### config.mk
export PLATFORM = asap7
export DESIGN_NAME = mux4x1_rr
export DESIGN_NICKNAME = d
export VERILOG_FILES = /design/src/rtl/mux4x1_rr.sv
export SDC_FILE = /design/constraint.sdc
export NUM_CORES = 1
export LEC_CHECK = 0
export ABC_AREA = 1
export BUFFER_PORTS_ARGS = -buffer_cell BUFx2_ASAP7_75t_R
export CAP_MARGIN = 20
export CELL_PAD_IN_SITES_DETAIL_PLACEMENT = 1
export CELL_PAD_IN_SITES_GLOBAL_PLACEMENT = 1
export CORE_AREA = 1 1 8.5 8.7
export CORNER = BC
export DETAILED_ROUTE_END_ITERATION = 16
export DIE_AREA = 0 0 9.5 9.7
export PLACE_DENSITY = 0.95
export SYNTH_ARGS = -nofsm -noshare
export SYNTH_HDL_FRONTEND = slang
export SYNTH_SLANG_ARGS = --single-unit
### constraint.sdc
# times in ps, capacitances in fF
create_clock -name clk -period 410 [get_ports clk]
set_clock_uncertainty 20 [all_clocks]
set_input_delay 41 -clock clk [delete_from_list [all_inputs] [get_ports clk]]
set_output_delay 41 -clock clk [all_outputs]
set_load 5 [all_outputs]
### src/rtl/mux4x1_rr.sv
// Four-lane valid/ready collector with round-robin arbitration onto one
// registered output lane; each beat is tagged with its source lane.
module mux4x1_rr #(
  parameter int unsigned W     = 1,
  parameter int unsigned CNT_W = 16
) (
  input  logic             clk,
  input  logic             rst_n,
  input  logic [3:0]       i_valid,
  input  logic [W-1:0]     i_d0,
  input  logic [W-1:0]     i_d1,
  input  logic [W-1:0]     i_d2,
  input  logic [W-1:0]     i_d3,
  output logic [3:0]       i_ready,
  output logic             o_valid,
  input  logic             o_ready,
  output logic [W-1:0]     o_d,
  output logic [1:0]       o_sel,
  output logic [CNT_W-1:0] xfer_cnt
);

  localparam int unsigned LANES = 4;

  logic             en_q, en_d;
  logic [1:0]       ptr_q, ptr_d;
  logic             vld_q, vld_d;
  logic [W-1:0]     dat_q, dat_d;
  logic [1:0]       sel_q, sel_d;
  logic [CNT_W-1:0] cnt_q, cnt_d;

  logic             load_c;
  logic             gnt_vld_c;
  logic [1:0]       gnt_c;
  logic [W-1:0]     gnt_dat_c;

  assign load_c = !vld_q || o_ready;

  // Rotating priority search starting at ptr; gated off for the first edge
  // after reset release and asynchronously while reset is held.
  always_comb begin
    logic [1:0] idx;
    logic       found;
    found = 1'b0;
    gnt_c = ptr_q;
    idx   = ptr_q;
    for (int k = 0; k < LANES; k++) begin
      idx = ptr_q + 2'(k);
      if (!found && i_valid[idx]) begin
        found = 1'b1;
        gnt_c = idx;
      end
    end
    gnt_vld_c = found && load_c && en_q && rst_n;
  end

  always_comb begin
    gnt_dat_c = i_d0;
    case (gnt_c)
      2'd0: gnt_dat_c = i_d0;
      2'd1: gnt_dat_c = i_d1;
      2'd2: gnt_dat_c = i_d2;
      2'd3: gnt_dat_c = i_d3;
      default: gnt_dat_c = i_d0;
    endcase
  end

  assign i_ready = gnt_vld_c ? (4'b0001 << gnt_c) : 4'b0000;

  always_comb begin
    en_d  = 1'b1;
    ptr_d = ptr_q;
    vld_d = vld_q;
    dat_d = dat_q;
    sel_d = sel_q;
    cnt_d = cnt_q;
    if (gnt_vld_c) begin
      vld_d = 1'b1;
      dat_d = gnt_dat_c;
      sel_d = gnt_c;
      ptr_d = gnt_c + 2'd1;
      cnt_d = cnt_q + CNT_W'(1);
    end else if (load_c) begin
      vld_d = 1'b0;
    end
  end

  always_ff @(posedge clk or negedge rst_n) begin
    if (!rst_n) begin
      en_q  <= 1'b0;
      ptr_q <= 2'd0;
      vld_q <= 1'b0;
      dat_q <= '0;
      sel_q <= 2'd0;
      cnt_q <= '0;
    end else begin
      en_q  <= en_d;
      ptr_q <= ptr_d;
      vld_q <= vld_d;
      dat_q <= dat_d;
      sel_q <= sel_d;
      cnt_q <= cnt_d;
    end
  end

  assign o_valid  = vld_q;
  assign o_d      = dat_q;
  assign o_sel    = sel_q;
  assign xfer_cnt = cnt_q;

endmodule

# Word level (Yosys, flattened, before mapping)
# Index checks and enable logic that the tools add are counted.
classes:
  reduce_logical: 13
  n_addsub: 5
  shifts: 1
  eq_ne: 3
  magnitude_cmp: 4
  n_mux: 19
ops:
  columns: ["cell", "count"]
  rows:
  - ["adder 16 x 1 -> 16 bit, second input constant", 1]
  - ["less-than comparator 2 x 3 -> 1 bit, second input constant", 4]
  - ["2-to-1 mux 1 bit", 10]
  - ["binary-select mux 1 bit (select 2 bit)", 4]
  - ["logical AND 1 bit", 6]
  - ["2-to-1 mux 2 bit", 3]
  - ["adder 2 x 1 -> 2 bit, second input constant", 2]
  - ["adder 2 bit, second input constant", 2]
  - ["== test 2 bit, second input constant", 2]
  - ["zero test 1 bit", 4]
  - ["2-to-1 mux 4 bit", 1]
  - ["case mux 1 bit (4 select lines)", 1]
  - ["left shift 1 x 2 -> 4 bit, first input constant", 1]
  - ["== test 2 x 1 -> 1 bit, second input constant", 1]
  - ["zero test 2 bit", 1]
  - ["nonzero test 2 bit", 1]
  - ["logical OR 1 bit", 1]
word_totals:
  regBits: 23
  inputBits: 11
  output_inout_bits: 24

# Logic depth before layout (Yosys ltp)
# Gate-level depths: netlist of run 1.
depth:
  depth_word: 16
  depth_mapped: 14

# Worst setup path after synthesis of run 1
# Ideal clock, no wire load.
synth_path:
  path_kind: "register -> output"
  from: "register ptr_q[0]"
  to: "output port i_ready[0]"
  t_arrival_ps: 242.1
  setup_slack_ps: 106.9
  path_stages_with_launch: 11
  t_required_ps: 349.0
  path_buffers: 2
  cell_sequence: "DFFASRHQNx1 -> BUFx12f -> XNOR2x1 -> NAND2x2 -> NAND2x2 -> NOR2x2 -> NAND2x2 -> OAI21x1 -> INVx2 -> BUFx2 -> AND3x1"
synth_between:
  elab_chain_cells: 16
  word_cells_on_any_way: 29
synth_rtl:
  columns: ["element", "line", "rtl"]
  rows:
  - ["start: declaration", "25", "logic [1:0] ptr_q, ptr_d;"]
  - ["start signal: assignment", "97", "ptr_q <= ptr_d;"]
  - ["branches (longest 15 deep; another with adder 2 x 1 -> 2 bit)", null, null]
  - ["2-to-1 mux 4 bit (*)", "67", "assign i_ready = gnt_vld_c ? (4'b0001 << gnt_c) : 4'b0000;"]
  - ["end: declaration", "14", "output logic [3:0] i_ready,"]
# Every way passes the cells marked *. The select of a mux whose other input is x is not followed.

# Worst setup path in the final report of run 1
layout_path:
  from: "register ptr_q[1]"
  to: "output port i_ready[1]"
# Same word-level chain as after synthesis.

==> metrics.txt, run 1 <==
period utilisation layout=95.28%; Flop pwr share=between 10% and 20%; Clock transition at path regs=30 ps; Synth-to-Final Area Change=21.78%; P_leak=around 0.018 uW; H-tree depth=1; commonest non-fill, non-tap cells in the layout=BUFx2 (41), INVx1 (32), TIEHIx1 (24), DFFASRHQNx1 (23), NAND2x1 (19); DR pass1 iterations=2; M4 WL=37 um; first-pass GRT wire length=~810 um; core footprint=between 50 and 60 um2; Pint=292.3 uW; Post-CTS Resized=0; placed insts=309; Comb pwr share=roughly 70%; RSZ-0062 raised after global routing=false; IO Count=35; Die W=roughly 9.5 um; clock latency on the worst-skew pair=37 ps; TritonCTS Sinks=23; data arrival time of the worst path=330 ps; drt drc=0; Peak VDD IR=0.003588 V; routed wl M3=253 um; Routed WL=496 um; largest net degree at the start of global routing=25; Root Driver=BUFx2; DP HPWL=approximately 400 um; nature of the critical path endpoint=primary output; Vias/cell=5.517; crit start category=flip-flop; die height=slightly below 10 um; overall power=approximately 630 uW; routed vias=1760; count of input and output buffers=34; Pwr Density=19710 nW/um2; All-Layer GR Usage=6.762%; worst path required time=349 ps; total grt overflow=0; Seq/Total Area, Yosys=33.22%; #FFs+latches synth=23; commonest non-fill, non-tap cell in the layout=BUFx2; Fin. Hold Viols=0; Post-Syn Area=26.24 um2; Non-Filler Instances=between 300 and 400; ANT nets after route=0; initial drt markers=23; Slew @ Worst Pin=just under 100 ps; CTS tree=done; Final setup viols=0; worst min path class=primary input to flip-flop; Final TNS setup=0 ps; pins over their slew limit=0; Synth cell types=29; # rows=28; max-cap viol count=0; Routed WL per cell=1.555 um; worst-path fanout max=14; R2R Setup Slk=around 67 ps; CTS Buf Count=3; gate count after technology mapping=slightly below 200; vias in the first global route=1761; final RePlAce weighted congestion=0.5226; Filler Cells Inserted=425; Ys Warns=1; Clock Power Share=8.3%; sw frac=53.60%; WHS=~6.7 ps; post-route minimum period=around 390 ps; critical path class=flip-flop to primary output; ratio of cells with drive above 1 in the final layout=37.64%; diodes inserted=0; status=finished, final reports clean; DIE AREA=92.15 um2; Clock Path Buffers=2; DRT M2 WL=189 um; Final nets=275; Worst slew margin=a little over two thirds; syn_area_per_cell=0.1325 um2; fmax=2560 MHz; Initial Utilization=~47%; sw power=337.7 uW
[worst paths after layout]
| kind | startpoint | endpoint | cells after the start |
|---|---|---|---|
| hold / removal | i_d3 | o_d | 5 |
| hold reg to reg | o_valid | o_valid | 1 |
| min in group asynchronous | rst_n | xfer_cnt[8] | 3 |
| setup / recovery | ptr_q[1] | i_ready[1] | 9 |
| max in group asynchronous | rst_n | o_sel[0] | 3 |
| setup reg to reg | ptr_q[1] | xfer_cnt[3] | 11 |
[power groups by stage]
stage	combinational, uW	clock [uW]	sequential [uW]
after CTS	438	52.9	134
after global placement	430	0	135
after global routing	471	54.9	128
after detailed placement	436	0	136
final	452	52.6	126
after floorplan	398	0	121
[per-stage QoR]
| stage | utilization (%) | setup WS [ps] | area (um2) |
|---|---|---|---|
| global route | 56.73 | 7.403 | 31.96 |
| finish | 56.73 | 19.36 | 31.96 |
| global placement | 54.99 | 55.85 | 30.98 |
| CTS | 56.19 | 5.876 | 31.65 |
| floorplan | - | 106.9 | 27.25 |
| detailed placement | 54.99 | 48.95 | 30.98 |
[worst max-delay path, stage by stage (launching register included)]
cell and delay, ps:
DFFASRHQNx1 76, XNOR2x1 40, NAND2x2 20, NAND2x2 12
NOR2x2 15, NAND2x2 13, OAI21x1 47, NOR2x2 26
AND2x2 22, BUFx2 19
[kinds of logic after synthesis]
| family | count (synthesis) | synth area share, % |
|---|---|---|
| AND/OR/NAND/NOR | 79 | 31.83 |
| buffers and inverters | 41 | 8.722 |
| AO/OA/AOI/OAI | 36 | 14.89 |
| flip-flops | 23 | 33.22 |
| XOR/XNOR | 18 | 11.17 |
| other | 1 | 0.1667 |
[sequential cells by signal, indices dropped and copies added (netlist names)]
| name | flops |
|---|---|
| o_sel | 2 |
| en_q | 1 |
| o_valid | 1 |
| xfer_cnt | 16 |
| o_d | 1 |
| ptr_q | 2 |
[layout make-up]
class	count	area, um2	share of cell area [%]
clock buffers	4	0.4520	1.414
inverters	36	1.648	5.155
well taps	56	1.633	5.109
multi-input cells	133	15.19	47.54
repair buffers	43	3.266	10.22
flip-flops and latches	23	8.719	27.28
tie cells	24	1.050	3.285
[repair_timing]
| item | in CTS | in global routing |
|---|---|---|
| endpoints found under the setup margin | 0 | 3 |
| setup buffers | 0 | 2 |
| hold buffers | 3 | 1 |
| hold endpoints to repair | 24 | 1 |
[per-layer routing]
layer | GRT usage (%) | vias to the layer above | share of wire [%]
M7 | 0 | - | 0
M6 | 0 | 0 | 0
M5 | 1.572 | 0 | 3.0
M4 | 2.117 | 21 | 7.5
M3 | 13.75 | 80 | 51
M2 | 15.41 | 956 | 38
M1 | - | 703 | -
[synth_stat cells (all sizes together)]
library cell   n  area share (%)
NOR2          24             9.3
AND3           4             1.3
OR5            1            0.44
DFFASRHQN     23              33
NAND3          5             3.6
OR2            1            0.67
OA211          1            0.44
AND2          17             5.9
OAI21         15             6.7
XOR2          17              11
AOI21          7             3.1
AND4           1            0.39
AOI211         1            0.67
TIEHI          1            0.17
INV           36             6.3
BUF            5             2.4
XNOR2          1            0.67
AO21          12             4.0
NAND2         26              10
Power figures use the tool's default switching activity.
==> run 2: changes to the inputs <==
CORE_AREA = 1 1 8.8 9   (was 1 1 8.5 8.7)
DIE_AREA = 0 0 9.8 10   (was 0 0 9.5 9.7)
PLACE_DENSITY = 0.91   (was 0.95)
clock period = 360 ps   (was 410 ps; I/O delays follow)
==> run 2 against run 1 <==
Net effect:
- clock power rose by 14%
- flip-flop and latch count did not move
- critical endpoint is now i_ready[2]
- worst setup slack got worse by 6.3 ps
- non-clock buffer count rose by 13
- combinational power rose by 29%
- sequential power rose by 8%
==> metrics.txt, run 2 (same netlist as run 1, synthesis figures left out) <==
Root Driver=BUFx2; Filler Cells Inserted=458 (+7.8%); worst-path fanout max=10 (-4); core footprint=60.46 um2 (+7.3%); # rows=29 (+3.6%); clock latency on the worst-skew pair=36 ps (about the same); ratio of cells with drive above 1 in the final layout=41.67% (+4.0 points); max reg flops=16 (unchanged); sw frac=51.30% (-2.3 points); Final nets=288 (+4.7%); final RePlAce weighted congestion=0.5466 (+4.6%); Final setup viols=0 (unchanged); Pwr Density=23280 nW/um2 (+18%); Clock transition at path regs=28 ps (-2 ps); diodes inserted=0 (unchanged); GR peak layer=M3; total grt overflow=0 (unchanged); fmax=2882 MHz; drt drc=0 (unchanged); commonest non-fill, non-tap cell in the layout=BUFx2; All-Layer GR Usage=6.207% (-0.56 points); DP HPWL=377.7 um (-5.3%); Comb pwr share=74.8% (+3.1 points); critical path class=flip-flop to primary output; status=finished, final reports clean; IO Count=35 (unchanged); data arrival time of the worst path=291 ps (-39 ps); initial drt markers=36 (+57%); Peak VDD IR=0.003461 V (-3.5%); period utilisation layout=between 90% and 100%; Clock Power Share=7.7% (-0.6 points); routed vias=1805 (+2.6%); Worst slew margin=83.07% (+13 points); Final TNS setup=0 ps (unchanged); max-cap viol count=0 (unchanged); vias in the first global route=1845 (+4.8%); CTS tree=done; ANT nets after route=0 (unchanged); H-tree depth=1 (unchanged); Vias/cell=5.404 (-2.0%); Slew @ Worst Pin=54.19 ps (-43.09 ps); commonest non-fill, non-tap cells in the layout=BUFx2 (42), INVx1 (32), TIEHIx1 (24), DFFASRHQNx1 (23), NAND2x1 (18); pins over their slew limit=0 (unchanged); final core occ=55.22% (-1.5 points); Clock Path Buffers=2 (unchanged); Synth-to-Final Area Change=27.22%; Initial Utilization=43.41% (-3.2 points); DIE AREA=98.00 um2 (+6.3%); P_leak=0.01884 uW (+7.0%); post-route minimum period=346.9 ps; TritonCTS Sinks=23 (unchanged); RSZ-0062 raised after global routing=false; count of input and output buffers=34 (unchanged); worst path required time=304 ps (-45 ps); crit start category=flip-flop; Die W=9.800 um (+3.2%); M3 GRT Util=14.22% (+0.46 points); Fin. Hold Viols=0 (unchanged); M4 Track Usage GR=1.602% (-0.51 points); worst min path class=primary input to asynchronous set/reset pin; Routed WL per cell=1.470 um (-5.5%); Flop pwr share=17.5% (-2.4 points); nature of the critical path endpoint=primary output; Routed WL=491 um (-1.0%); largest net degree at the start of global routing=18 (-28%); Pint=378.5 uW (+29%); first-pass GRT wire length=799 um (-1.5%); Global Route M2 Usage=11.97% (-3.4 points); DR pass1 iterations=3 (+1); sw power=398.7 uW (+18%); die height=10 um (+3.1%); CTS Buf Count=3 (unchanged)
[run 2: power by group through the flow]
stage | combinational [uW] | sequential [uW] | clock (uW)
2_1_floorplan | 454 | 138 | 0
3_3_place_gp | 497 | 145 | 0
3_5_place_dp | 503 | 145 | 0
4_1_cts | 557 | 136 | 60.2
5_1_grt | 605 | 138 | 62.7
6_report | 581 | 136 | 59.8
[run 2: metal layers]
| metal | up-vias | routed length, um |
|---|---|---|
| M1 | 728 | - |
| M4 | 24 | 27 |
| M6 | 0 | 0 |
| M3 | 65 | 275 |
| M2 | 988 | 167 |
| M7 | - | 0 |
| M5 | 0 | 20 |
[run 2: final timing paths]
kind                           from           to  slack (ps)  cells after the start
setup reg to reg           ptr_q[0]  xfer_cnt[3]          49                     13
min in group clk               i_d3          o_d           3                      5
max in group asynchronous     rst_n  xfer_cnt[7]         272                      4
hold / removal                rst_n  xfer_cnt[9]           1                      3
setup / recovery           ptr_q[0]   i_ready[2]          13                     13
hold reg to reg             o_valid      o_valid          21                      1
[run 2: metrics by stage]
stage | cells | hold WS, ps | total power (uW) | worst slack, ps | instance area, um2
2_1_floorplan | 221 | -0.9035 | 591.9 | 61.87 | 27.25
3_3_place_gp | 311 | 20.09 | 641.5 | 29.39 | 31.04
3_5_place_dp | 311 | 21.31 | 648.0 | 26.94 | 31.04
4_1_cts | 326 | 1.410 | 752.8 | 0.9674 | 32.53
5_1_grt | 334 | 1.431 | 806.2 | 1.550 | 33.39
6_report | 334 | 1.492 | 777.2 | 13.05 | 33.39
[run 2: what timing repair did]
action	in CTS	in global routing
setup buffers	6	8
setup endpoints to repair	4	4
hold buffers	5	0
pin swaps	1	1
hold endpoints to repair	24	0
gates resized for setup	3	4
[run 2: cell type report]
type / count / area [um2] / area share, %
multi-input combinational: 133 / 15.37 / 46.03
sequential: 23 / 8.719 / 26.11
timing repair buffer: 56 / 4.447 / 13.32
tap: 58 / 1.691 / 5.066
inverter: 36 / 1.662 / 4.978
tie: 24 / 1.050 / 3.144
clock buffer: 4 / 0.4520 / 1.354
[run 2: critical path: stages, from the launching register on]
cell and delay (ps):
DFFASRHQNx1 46, BUFx6f 20, INVx4 13, NAND2x1 14
NAND3x2 14, NAND2x2 13, INVx2 12, NOR2x2 13
NAND2x2 16, NOR2x1 14, AOI21x1 22, NOR2x1 15
AND2x4 19, BUFx2 19
